<file path="src/rtl/piano_pkg.sv">
//------------------------------------------------------------------------------
// piano_pkg : scan-code constants, prefix FSM state type, key-to-note map. Rev 1.0
//------------------------------------------------------------------------------
`default_nettype none

package piano_pkg;

  localparam logic [7:0] SC_BREAK  = 8'hF0;
  localparam logic [7:0] SC_EXTEND = 8'hE0;
  localparam logic [3:0] NOTE_NONE = 4'd15;

  typedef enum logic [1:0] {
    ST_IDLE    = 2'd0,
    ST_EXT     = 2'd1,
    ST_BRK     = 2'd2,
    ST_EXT_BRK = 2'd3
  } prefix_state_t;

  // Returns {valid, note}; unmapped codes give valid=0 and NOTE_NONE.
  function automatic logic [4:0] key_to_note(input logic [7:0] code);
    logic [4:0] r;
    case (code)
      8'h1C:   r = {1'b1, 4'd0};
      8'h1D:   r = {1'b1, 4'd1};
      8'h1B:   r = {1'b1, 4'd2};
      8'h24:   r = {1'b1, 4'd3};
      8'h23:   r = {1'b1, 4'd4};
      8'h2B:   r = {1'b1, 4'd5};
      8'h2C:   r = {1'b1, 4'd6};
      8'h34:   r = {1'b1, 4'd7};
      8'h35:   r = {1'b1, 4'd8};
      8'h33:   r = {1'b1, 4'd9};
      8'h3C:   r = {1'b1, 4'd10};
      8'h3B:   r = {1'b1, 4'd11};
      8'h42:   r = {1'b1, 4'd12};
      default: r = {1'b0, NOTE_NONE};
    endcase
    return r;
  endfunction

endpackage

`default_nettype wire

</file>
<file path="src/rtl/note_voice_scheduler_scan_to_note.sv">
//------------------------------------------------------------------------------
// scan_to_note : combinational scan-code byte to {valid, note} lookup. Rev 1.0
//------------------------------------------------------------------------------
`default_nettype none

module scan_to_note
  import piano_pkg::*;
#(
  parameter int NOTE_W = 4
) (
  input  logic [7:0]        code,
  output logic              valid,
  output logic [NOTE_W-1:0] note
);

  logic [4:0] lookup;

  assign lookup = key_to_note(code);
  assign valid  = lookup[4];
  assign note   = NOTE_W'(lookup[3:0]);

endmodule

`default_nettype wire

</file>
<file path="src/rtl/note_voice_scheduler.sv">
//------------------------------------------------------------------------------
// note_voice_scheduler : PS/2 prefix decode and voice allocation/stealing. Rev 1.0
// Optional: NOTE_VOICE_TYPEMATIC_FILTER_EN ignores repeated makes of held notes.
//------------------------------------------------------------------------------
`default_nettype none

module note_voice_scheduler
  import piano_pkg::*;
#(
  parameter int VOICES = 4,
  parameter int NOTE_W = 4
) (
  input  logic                     clk,
  input  logic                     reset,
  input  logic                     scan_code_ready,
  input  logic [7:0]               scan_code,
  output logic [VOICES-1:0]        voice_active,
  output logic [VOICES*NOTE_W-1:0] voice_note,
  output logic [VOICES-1:0]        voice_trig,
  output logic                     voice_steal
);

  localparam int IDX_W = (VOICES > 1) ? $clog2(VOICES) : 1;
  localparam logic [NOTE_W-1:0] NONE_CODE = NOTE_W'(NOTE_NONE);
  localparam logic [IDX_W-1:0]  LAST_IDX  = IDX_W'(VOICES - 1);

  prefix_state_t state, state_next;
  logic is_make, is_break;

  logic              key_valid;
  logic [NOTE_W-1:0] key_note;

  logic [NOTE_W-1:0] note_r [VOICES];
  logic [IDX_W-1:0]  steal_ptr;

  logic             hit_any, free_any;
  logic [IDX_W-1:0] hit_idx, free_idx;

  scan_to_note #(.NOTE_W(NOTE_W)) u_scan_to_note (
    .code  (scan_code),
    .valid (key_valid),
    .note  (key_note)
  );

  always_ff @(posedge clk) begin
    if (reset) state <= ST_IDLE;
    else       state <= state_next;
  end

  always_comb begin
    state_next = state;
    is_make    = 1'b0;
    is_break   = 1'b0;
    if (scan_code_ready) begin
      case (state)
        ST_IDLE: begin
          if (scan_code == SC_BREAK)       state_next = ST_BRK;
          else if (scan_code == SC_EXTEND) state_next = ST_EXT;
          else                             is_make    = 1'b1;
        end
        ST_EXT: begin
          if (scan_code == SC_BREAK) state_next = ST_EXT_BRK;
          else                       state_next = ST_IDLE;
        end
        ST_BRK: begin
          if (scan_code == SC_BREAK)       state_next = ST_BRK;
          else if (scan_code == SC_EXTEND) state_next = ST_EXT_BRK;
          else begin
            is_break   = 1'b1;
            state_next = ST_IDLE;
          end
        end
        default: state_next = ST_IDLE;
      endcase
    end
  end

  // Downward scans so the lowest matching index wins.
  always_comb begin
    hit_any  = 1'b0;
    hit_idx  = '0;
    free_any = 1'b0;
    free_idx = '0;
    for (int v = VOICES - 1; v >= 0; v--) begin
      if (voice_active[v] && (note_r[v] == key_note)) begin
        hit_any = 1'b1;
        hit_idx = IDX_W'(v);
      end
      if (!voice_active[v]) begin
        free_any = 1'b1;
        free_idx = IDX_W'(v);
      end
    end
  end

  always_ff @(posedge clk) begin
    if (reset) begin
      voice_active <= '0;
      voice_trig   <= '0;
      voice_steal  <= 1'b0;
      steal_ptr    <= '0;
      for (int v = 0; v < VOICES; v++) note_r[v] <= NONE_CODE;
    end else begin
      voice_trig  <= '0;
      voice_steal <= 1'b0;
      if (is_make && key_valid) begin
        if (hit_any) begin
`ifdef NOTE_VOICE_TYPEMATIC_FILTER_EN
          voice_trig <= '0;
`else
          voice_trig[hit_idx] <= 1'b1;
`endif
        end else if (free_any) begin
          voice_active[free_idx] <= 1'b1;
          note_r[free_idx]       <= key_note;
          voice_trig[free_idx]   <= 1'b1;
        end else begin
          note_r[steal_ptr]     <= key_note;
          voice_trig[steal_ptr] <= 1'b1;
          voice_steal           <= 1'b1;
          steal_ptr             <= (steal_ptr == LAST_IDX) ? '0 : steal_ptr + 1'b1;
        end
      end else if (is_break && key_valid && hit_any) begin
        voice_active[hit_idx] <= 1'b0;
        note_r[hit_idx]       <= NONE_CODE;
      end
    end
  end

  generate
    for (genvar v = 0; v < VOICES; v++) begin : g_note_out
      assign voice_note[v*NOTE_W +: NOTE_W] = note_r[v];
    end
  endgenerate

endmodule

`default_nettype wire
</file>
<file path="config.mk">
export PLATFORM = asap7
export DESIGN_NAME = note_voice_scheduler
export DESIGN_NICKNAME = d
export VERILOG_FILES = /design/src/rtl/piano_pkg.sv /design/src/rtl/note_voice_scheduler_scan_to_note.sv /design/src/rtl/note_voice_scheduler.sv
export SDC_FILE = /design/constraint.sdc
export NUM_CORES = 1
export LEC_CHECK = 0
export ABC_AREA = 1
export BUFFER_PORTS_ARGS = -buffer_cell BUFx2_ASAP7_75t_R
export CORE_ASPECT_RATIO = 0.8
export CORE_MARGIN = 0.75
export CORE_UTILIZATION = 50
export CORNER = BC
export CTS_BUF_LIST = BUFx8_ASAP7_75t_R
export DETAILED_ROUTE_END_ITERATION = 10
export MAX_ROUTING_LAYER = M5
export PLACE_DENSITY = 0.71
export RECOVER_POWER = 50
export SYNTH_ARGS = -nofsm -noshare
export SYNTH_HDL_FRONTEND = slang
export SYNTH_HIERARCHICAL = 1
export SYNTH_MINIMUM_KEEP_SIZE = 0
export SYNTH_SLANG_ARGS = --single-unit
</file>
<file path="constraint.sdc">
# times in ps, capacitances in fF
create_clock -name clk -period 410 [get_ports clk]
set_clock_uncertainty 10 [all_clocks]
set_input_delay 41 -clock clk [delete_from_list [all_inputs] [get_ports clk]]
set_output_delay 41 -clock clk [all_outputs]
set_load 3 [all_outputs]
</file>
==> key figures, run 1 <==
Run status
  – Outcome: finished clean

CTS
  – CTS tree: built
  – Number of cells upsized or downsized after cts: 0
  – Worst-Skew Late Latency: 35 ps
  – Clock Path Buffers: 2
  – Hold_buf cts: 0
  – Clock transition at the registers of the reported paths: between 9 and 10 ps
  – Sink Count: 29
  – Inserted Clock Buffers: 5
  – H-tree depth: 2
  – Clk root buf: BUFx8
  – Postcts setup bufs: 0

Setup path
  – Worst Path Arrival: 380 ps
  – Worst R2R Path Depth: 12
  – Setup CP Type: input port to register
  – Reg2reg end: note_r[0][0]
  – Reg2reg start: note_r[0][1]
  – FF-to-FF setup slack: between 100 and 150 ps
  – CP Launch Type: input port
  – Max FO, Critical Path: 8
  – CP required: 426 ps
  – CP Capture Type: register

Detailed routing
  – Initial drt markers: 58
  – Post-route ant nets: 0
  – Average wire per standard cell: 1.61 um
  – Wl on M2: 296 um
  – First-pass iteration count of the detailed router: 3
  – Via count: 2693
  – Final WL: 697 um
  – Top Metal Used: M5
  – Vias per cell: 6.21
  – M4 routed WL: 56 um
  – DRC: 0
  – M3 WL: 325 um

GRT
  – Total gr overflow: 0
  – First-pass GRT wire length: 1200 um
  – Vias in the first global route: 2629
  – Largest net degree at the start of global routing: 13
  – GRT Overall Usage: a little over a tenth

STA
  – Min Tclk post-route: around 360 ps
  – Final slew viol count: 0
  – Final worst-path cycle share: 88.9%
  – Fmax achieved: 2740 MHz
  – # setup viols final: 0
  – Max_slew headroom: 78.8%
  – Sum Neg Setup Slack: 0 ps
  – RSZ-0062 raised after global routing: no
  – Final hold viol count: 0
  – Worst-margin pin slew: 67.7 ps
  – Hold_ws: 22.5 ps

Logic synthesis
  – Post-synthesis xor/xnor area fraction: 6.45%
  – Synth Flop Type: DFFHQNx1
  – Distinct cells, synth: 37
  – Top cells by area, synth: DFFHQNx1 (21%), AOI21x1 (8.5%), NOR2x1 (7.0%)
  – Simple-gate share of the synthesized area: 45.2%
  – Area leader, netlist: DFFHQNx1
  – Yosys warning count: 33
  – Post-Synthesis Cells: 336
  – Commonest cells in the netlist: INVx1 (52), NOR2x1 (33), NAND2x1 (32)
  – Synthesized Nets: 347
  – Register area share after synthesis: 20.6%
  – Syn avg cell area: 0.122 um^2
  – Cell Area, Synth: 41.1 um^2
  – Seq cells post-synth: 29
  – Async SR Flop Fraction: 0%
  – Largest family of logic cells by synthesized area: simple AND/OR/NAND/NOR gates
  – Post-synthesis compound-gate area fraction: 17.9%
  – Most common cell in the netlist: INVx1
  – Adder-cell share of the synthesized area: 0%
  – Top cell type's share of synthesized area: between 20% and 30%

Die
  – Die height: 9.61 um
  – Starting Density: between 50% and 60%
  – FP Rows: 29
  – Core box area: 79.1 um^2
  – I/O pin total: 36
  – Die width: 11.6 um
  – Die ar.: 112 um^2

Run
  – Max-Cap Viols: 0

Pwr
  – PwrDens: a little under 6000 nW/um^2
  – Leak: 0.0314 uW
  – Max rail drop VDD: 2.40 mV
  – Total power: 275 uW

Worst hold path
  – Worst Min Path Start: reset
  – Worst Hold End: voice_active[1]
  – Worst Hold Depth: 2
  – Hold/Removal Path Class: input port to register

Place
  – PortBufs: 35
  – Dpl hpwl: 596 um
  – Final Wtd Congestion: 0.626

Cells and area
  – Diodes inserted: 0
  – Area Growth Syn to Fin: 11.9%
  – Layout cell share with drive strength beyond 1: 32.4%
  – Fin nets: 387
  – Fillers: between 400 and 500
-- critical path, cell delays in order --
cell	delay, ps
BUFx2	19
INVx2	10
NOR2x1	10
NAND2x1	18
NOR2x1	18
NOR2x2	12
NAND3x2	14
OAI21x1	35
INVx4	11
NAND2x2	10
NAND2x1	11
INVx2	11
NAND3x2	12
NAND2x2	20
NOR2x2	24
NAND3x2	19
OAI21x1	27
NAND2x2	23
NOR2x1	14
AOI21x1	11
-- logic make-up (layout without fill, tap and decap cells) --
family,after synthesis,after routing
and+or+nand+nor,153,153
buffers and inverters,72,112
AOI/OAI and AO/OA,66,66
DFF,29,29
xor gates and xnor gates,16,16
-- report_power, final --
| part | switching (uW) | total [uW] | internal [uW] |
|---|---|---|---|
| combinational | 36.3 | 56.9 | 20.6 |
| clock | 38.7 | 105 | 66.5 |
| sequential | 2.43 | 113 | 110 |
| total | 77.4 | 275 | 197 |
-- final cells by class --
class	count	area (um^2)	share of cell area [%]
timing repair buffer	40	2.99	6.49
inverter	65	3.19	6.94
clock inverter	1	0.0437	0.0950
sequential	29	8.46	18.4
tap	58	1.69	3.67
multi-input combinational	235	28.6	62.1
clock buffer	6	1.05	2.28
-- through the flow --
step / utilization [%] / std cells / area, um^2 / worst slack (ps)
after floorplan: - / 336 / 41.1 / 50.3
after global placement: 56.9 / 427 / 45.0 / 7.89
after detailed placement: 56.9 / 427 / 45.0 / 5.62
after CTS: 58.2 / 434 / 46.0 / 44.8
after global routing: 58.2 / 434 / 46.0 / 28.6
final: 58.2 / 434 / 46.0 / 45.6
-- placed cells by master (no fill, tap or decap) --
master     n
INVx1     54
BUFx2     35
NOR2x1    33
NAND2x1   32
AOI21x1   30
DFFHQNx1  29
NOR2x2    16
NOR3x1    16
NAND2x2   13
AO21x1    12
AND3x1    11
OAI21x1   11
NAND3x1    9
INVx2      7
XNOR2x1    6
NAND3x2    6
AND2x2     6
BUFx8      6
XOR2x2     5
XNOR2x2    5
BUFx3      5
OR4x2      4
OA21x2     4
AO32x1     4
OAI22x1    3
INVx4      2
OA211x2    2
OR4x1      2
INVx5      1
OR2x2      1
NOR3x2     1
OR5x1      1
AND2x4     1
INVx3      1
INVx6      1
AND4x1     1
-- metal layers --
layer	GRT usage [%]	vias to the layer above
M1	-	1138
M2	20.2	1422
M3	15.9	110
M4	2.01	23
M5	2.06	0
M6	-	0
M7	-	-
-- state kept, by name, summed over array words and instances (netlist names) --
name / flops
voice_trig: 4
state: 2
voice_active: 4
steal_ptr: 2
note_r: 16
voice_steal: 1
-- worst max-delay path by stage --
stage	start	end	slack (ps)	depth (start not counted)
finish	scan_code[4]	note_r[0][0]	46	20
detailed placement	scan_code[2]	note_r[0][1]	6	20
CTS	scan_code[2]	note_r[0][1]	45	20
global route	scan_code[2]	note_r[0][0]	29	20
floorplan	scan_code[6]	note_r[0][0]	50	17
global placement	scan_code[2]	note_r[0][1]	8	20
No activity file was read; power rests on OpenSTA's default activity.
==> run 2: changes to the inputs <==
--- a/config.mk
+++ b/config.mk
@@ -7,13 +7,13 @@
 export LEC_CHECK = 0
 export ABC_AREA = 1
 export BUFFER_PORTS_ARGS = -buffer_cell BUFx2_ASAP7_75t_R
+export CAP_MARGIN = 20
 export CORE_ASPECT_RATIO = 0.8
 export CORE_MARGIN = 0.75
 export CORE_UTILIZATION = 50
 export CORNER = BC
 export CTS_BUF_LIST = BUFx8_ASAP7_75t_R
 export DETAILED_ROUTE_END_ITERATION = 10
-export MAX_ROUTING_LAYER = M5
 export PLACE_DENSITY = 0.71
 export RECOVER_POWER = 50
 export SYNTH_ARGS = -nofsm -noshare
==> constraint.sdc (replaced) <==
# times in ps, capacitances in fF
create_clock -name clk -period 405 [get_ports clk]
set_clock_uncertainty 10 [all_clocks]
set_input_delay 40.5 -clock clk [delete_from_list [all_inputs] [get_ports clk]]
set_output_delay 40.5 -clock clk [all_outputs]
set_load 3 [all_outputs]
==> run 2 against run 1 <==
  * Setup slack gained 3.0 ps
  * Final cell count up 0.92%
  * Global-route usage fell by 2.5 points
  * Count of clock-buffer cells in the layout unchanged
  * First-iteration DRC count is 33% higher
  * Critical path depth is 1 lower
  * Via count grew 2.9%
  * Hold slack got worse by 1.8 ps
  * Non-clock buffer count is 4 higher
  * Clock power hardly changed
  * Critical path type unchanged
==> key figures, run 2 (synthesis gave the netlist of run 1 again) <==
Pwr
  – Leak: ~0.032 uW
  – PwrDens: 5990 nW/um^2
  – Max rail drop VDD: 2.00 mV

GRT
  – First-pass GRT wire length: approximately 1200 um
  – Total gr overflow: 0
  – GRT Overall Usage: 8.23%
  – Largest net degree at the start of global routing: 13
  – Vias in the first global route: approximately 2700

STA
  – Sum Neg Setup Slack: 0 ps
  – Final slew viol count: 0
  – # setup viols final: 0
  – Fmax achieved: 2810 MHz
  – Final hold viol count: 0
  – Worst-margin pin slew: roughly 65 ps
  – Final worst-path cycle share: between 80% and 90%
  – Min Tclk post-route: 356 ps
  – RSZ-0062 raised after global routing: no
  – Worst Slack Setup Final: 48.6 ps
  – Max_slew headroom: 79.7%

Cells and area
  – Fin nets: 391
  – Layout cell share with drive strength beyond 1: 32.9%
  – Largest registers: note_r (16), voice_active (4), voice_trig (4)
  – Commonest non-fill, non-tap cell in the layout: INVx1
  – Layout Cells excl Fill: 438
  – Area Growth Syn to Fin: 12.8%
  – Max reg flops: 16
  – Largest Register: note_r
  – Diodes inserted: 0
  – Finished Core Util: 58.6%
  – Fin area: between 40 and 50 um^2
  – Most frequent cells in the layout: INVx1 (55), BUFx2 (35), NOR2x1 (33)

CTS
  – Postcts setup bufs: 0
  – Clock Path Buffers: 2
  – H-tree depth: 2
  – Clk root buf: BUFx8
  – Worst-Skew Late Latency: 36 ps
  – Sink Count: 29
  – Inserted Clock Buffers: 5
  – Number of cells upsized or downsized after cts: 0
  – Clock transition at the registers of the reported paths: 9 ps
  – CTS tree: built
  – Hold_buf cts: 0

Run
  – Max-Cap Viols: 0

Die
  – Starting Density: 52.0%
  – Die height: 9.61 um
  – Die ar.: roughly 110 um^2
  – I/O pin total: 36
  – FP Rows: 29
  – Core box area: 79.1 um^2
  – Die width: 11.6 um

Setup path
  – CP Launch Type: input port
  – Max FO, Critical Path: 8
  – CP Capture Type: register
  – CP required: 419 ps
  – Worst Path Arrival: 371 ps
  – Setup CP Type: input port to register

Place
  – Final Wtd Congestion: 0.551
  – PortBufs: 35
  – Area after DPL: roughly 45 um^2
  – Pre-CTS WS: 11.6 ps
  – Placed Cells: 431
  – Dpl hpwl: 591 um

Worst hold path
  – Hold/Removal Path Class: input port to register

Detailed routing
  – Final WL: between 600 and 700 um
  – Post-route ant nets: 0
  – Average wire per standard cell: between 1.5 and 2 um
  – Via count: 2771
  – First-pass iteration count of the detailed router: 3
  – DRC: 0
  – Initial drt markers: 77
  – Vias per cell: 6.33

Run status
  – Outcome: finished clean
-- run 2: cell types whose count changed in the layout (fill, tap and decap cells not counted), sizes merged --
cell	change
BUF	+4
-- run 2: path summary, 6_finish.rpt --
path,end,slack (ps),start,cells after the start
setup / recovery,note_r[0][1],49,scan_code[3],19
hold / removal,voice_active[1],21,reset,2
setup reg to reg,note_r[0][1],137,voice_active[2],10
hold reg to reg,note_r[1][1],31,note_r[1][1],1
-- run 2: stage by stage --
stage | hold slack (ps) | power, uW
finish | 20.7 | 278
floorplan | 28.9 | 165
global route | 21.6 | 285
global placement | 30.6 | 175
CTS | 20.9 | 279
detailed placement | 31.0 | 175
-- run 2: power breakdown --
part | total [uW] | switching [uW] | leakage, uW | internal (uW)
Sequential | 114 | 2.35 | 0.00420 | 111
Clock | 106 | 38.5 | 0.000930 | 67.3
Combinational | 58.0 | 36.8 | 0.0268 | 21.2
-- run 2: area by class of cell --
type                    instances  area (um^2)
flip-flops and latches         29         8.46
multi-input cells             235         28.6
repair buffers                 44         3.34
inverters                      65         3.18
well taps                      58         1.69
clock buffers                   6         1.05
fillers                       444         32.7
clock inverters                 1       0.0437
-- run 2: metal layers --
| layer | wire length [um] | track usage [%] | vias up |
|---|---|---|---|
| M6 | 0 | 0 | 0 |
| M4 | 52 | 2.26 | 27 |
| M7 | 0 | 0 | - |
| M3 | 327 | 15.6 | 125 |
| M2 | 290 | 19.8 | 1473 |
| M1 | - | - | 1146 |
| M5 | 23 | 2.41 | 0 |
-- run 2: worst max-delay path, cell delays in order --
cell and delay, ps:
BUFx2 20, AND2x2 24, NAND2x2 15, AOI21x1 16, INVx2 11, NAND3x2 13
OAI21x1 35, INVx4 11, NAND2x2 10, NAND2x1 11, INVx2 11, NAND3x2 11
NAND2x2 20, NOR2x2 24, NAND3x2 18, OAI21x1 27, NAND2x2 24, NOR2x1 12
AOI21x1 11
==> run 3: changes to the inputs <==
--- a/config.mk
+++ b/config.mk
@@ -10,11 +10,12 @@
 export CAP_MARGIN = 20
 export CORE_ASPECT_RATIO = 0.8
 export CORE_MARGIN = 0.75
-export CORE_UTILIZATION = 50
+export CORE_UTILIZATION = 55
 export CORNER = BC
 export CTS_BUF_LIST = BUFx8_ASAP7_75t_R
+export CTS_CLUSTER_SIZE = 28
 export DETAILED_ROUTE_END_ITERATION = 10
-export PLACE_DENSITY = 0.71
+export PLACE_DENSITY = 0.77
 export RECOVER_POWER = 50
 export SYNTH_ARGS = -nofsm -noshare
 export SYNTH_HDL_FRONTEND = slang
==> constraint.sdc (replaced) <==
# times in ps, capacitances in fF
create_clock -name clk -period 342 [get_ports clk]
set_clock_uncertainty 10 [all_clocks]
set_input_delay 34.2 -clock clk [delete_from_list [all_inputs] [get_ports clk]]
set_output_delay 34.2 -clock clk [all_outputs]
set_load 3 [all_outputs]
==> run 3 against run 2 <==
  * Hold slack got worse by 6.4 ps
  * Global-route usage rose by 1.0 points
  * Final area rose by 11%
  * Highest routed layer is now M7
==> key figures, run 3 (synthesis gave the netlist of run 1 again) <==
Pwr
  – PwrDens: between 6000 and 7000 nW/um^2
  – Max rail drop VDD: 3.33 mV
  – Leak: 0.0389 uW

Detailed routing
  – DRC: 0
  – Initial drt markers: 63
  – Final WL: about 700 um
  – First-pass iteration count of the detailed router: 4
  – Via count: roughly 3000
  – Average wire per standard cell: 1.48 um
  – Vias per cell: roughly 6.2
  – Post-route ant nets: 0

Cells and area
  – Fillers: 391
  – Fin nets: 440
  – Most frequent cells in the layout: INVx1 (52), BUFx3 (50), BUFx2 (35)
  – Commonest non-fill, non-tap cell in the layout: INVx1
  – Largest Register: note_r
  – Layout cell share with drive strength beyond 1: a little over two fifths
  – Largest registers: note_r (16), voice_active (4), voice_trig (4)
  – Fin area: 51.4 um^2
  – Diodes inserted: 0
  – Area Growth Syn to Fin: 25.0%
  – Layout Cells excl Fill: around 490
  – Max reg flops: 16

Die
  – Starting Density: 56.6%
  – Die height: just over 9 um
  – Die ar.: 103 um^2
  – I/O pin total: 36
  – Die width: 11.2 um
  – FP Rows: 28
  – Core box area: 72.7 um^2

Setup path
  – Most common cell on crit path: NOR3x1
  – CP required: 358 ps
  – Worst Path Arrival: between 300 and 400 ps
  – CP Cell Sequence: BUFx2, INVx4, NOR2x2, NAND2x2, BUFx6f, OAI22x1, NOR3x1, OAI21x1, XNOR2x1, NOR2x1, INVx1, NOR2x1, NOR2x2, BUFx3, NAND2x1, NOR3x1, AOI21x1, BUFx6f, NOR3x1, AOI21x1
  – CP top delay family: simple AND/OR/NAND/NOR gates
  – Max FO, Critical Path: 6
  – Setup CP Type: input port to register
  – CP Capture Type: register
  – Crit-path slowest cell: OAI21x1
  – CP peak stage delay: between 20 and 25 ps
  – WP buf/inv: 6
  – CP Launch Type: input port

STA
  – # setup viols final: 0
  – Fmax achieved: a little over 3000 MHz
  – Final hold viol count: 0
  – Sum Neg Setup Slack: 0 ps
  – Final worst-path cycle share: 95.7%
  – Hold_ws: between 10 and 15 ps
  – Final slew viol count: 0
  – Min Tclk post-route: 327 ps
  – RSZ-0062 raised after global routing: no
  – Worst-margin pin slew: roughly 67 ps
  – Max_slew headroom: 79.1%

GRT
  – Largest net degree at the start of global routing: 13
  – Total gr overflow: 0
  – First-pass GRT wire length: 1250 um
  – GRT Overall Usage: 9.27%
  – Vias in the first global route: 2887

CTS
  – Clk root buf: BUFx8
  – Postcts setup bufs: 0
  – H-tree depth: 2
  – Clock Path Buffers: 2
  – Inserted Clock Buffers: 5
  – Clock transition at the registers of the reported paths: 10 ps
  – CTS tree: built
  – Sink Count: 29
  – Worst-Skew Late Latency: 36 ps
  – Hold_buf cts: 0
  – Number of cells upsized or downsized after cts: 0

Place
  – Final Wtd Congestion: approximately 0.6
  – Area after DPL: between 50 and 60 um^2
  – Dpl hpwl: 626 um
  – PortBufs: 35
  – Placed Cells: 478

Run status
  – Outcome: finished clean

Worst hold path
  – Hold/Removal Path Class: input port to register

Run
  – Max-Cap Viols: 0
run 3: cell count changes in the layout (fill, tap and decap cells not counted):
| cell | change |
|---|---|
| BUFx3 | +41 |
| BUFx6f | +8 |
| BUFx8 | +1 |
| INVx1 | -3 |
| INVx2 | +3 |
| NAND3x1 | -1 |
| NAND3x2 | +1 |
run 3: power by group:
group	internal (uW)	total [uW]	switching (uW)
sequential	132	135	3.02
clock	92.9	142	49.5
combinational	32.6	78.6	46.0
total	257	356	98.5
run 3: final timing paths:
| check | from | end | cells after the start | slack (ps) |
|---|---|---|---|---|
| setup reg to reg | voice_active[2] | note_r[0][1] | 10 | 77 |
| hold / removal | reset | voice_active[1] | 2 | 14 |
| hold reg to reg | note_r[2][0] | note_r[2][0] | 1 | 31 |
| setup / recovery | scan_code[2] | note_r[2][2] | 20 | 15 |
run 3: routing by layer:
| layer | up-vias | track usage, % | wire length (um) |
|---|---|---|---|
| M7 | - | 0.285 | 2 |
| M4 | 34 | 1.94 | 58 |
| M3 | 146 | 18.4 | 355 |
| M6 | 2 | 0 | 0 |
| M5 | 2 | 3.24 | 23 |
| M2 | 1574 | 21.2 | 276 |
| M1 | 1243 | - | - |
run 3: worst reg2reg max path, delay by kind of cell, from the launching register on:
family,cells,stage delay (ps)
buffers and inverters,1,10
AOI/OAI and AO/OA,2,35
and+or+nand+nor,7,140
DFF,1,62
run 3: per-stage QoR:
| step | total power [uW] | worst slack, ps | utilization [%] |
|---|---|---|---|
| 2_1_floorplan | 196 | -6.02 | - |
| 3_3_place_gp | 217 | -20.3 | 69.0 |
| 3_5_place_dp | 218 | -24.5 | 69.0 |
| 4_1_cts | 356 | 14.6 | 70.7 |
| 5_1_grt | 363 | 1.48 | 70.7 |
| 6_report | 356 | 14.7 | 70.7 |
run 3: cell type report:
cell class / count / area, um^2 / share of cell area (%)
flip-flops and latches: 29 / 8.46 / 16.4
clock buffers: 7 / 1.22 / 2.38
multi-input cells: 235 / 28.7 / 55.9
repair buffers: 93 / 8.09 / 15.7
clock inverters: 1 / 0.0583 / 0.113
well taps: 56 / 1.63 / 3.18
inverters: 65 / 3.21 / 6.24
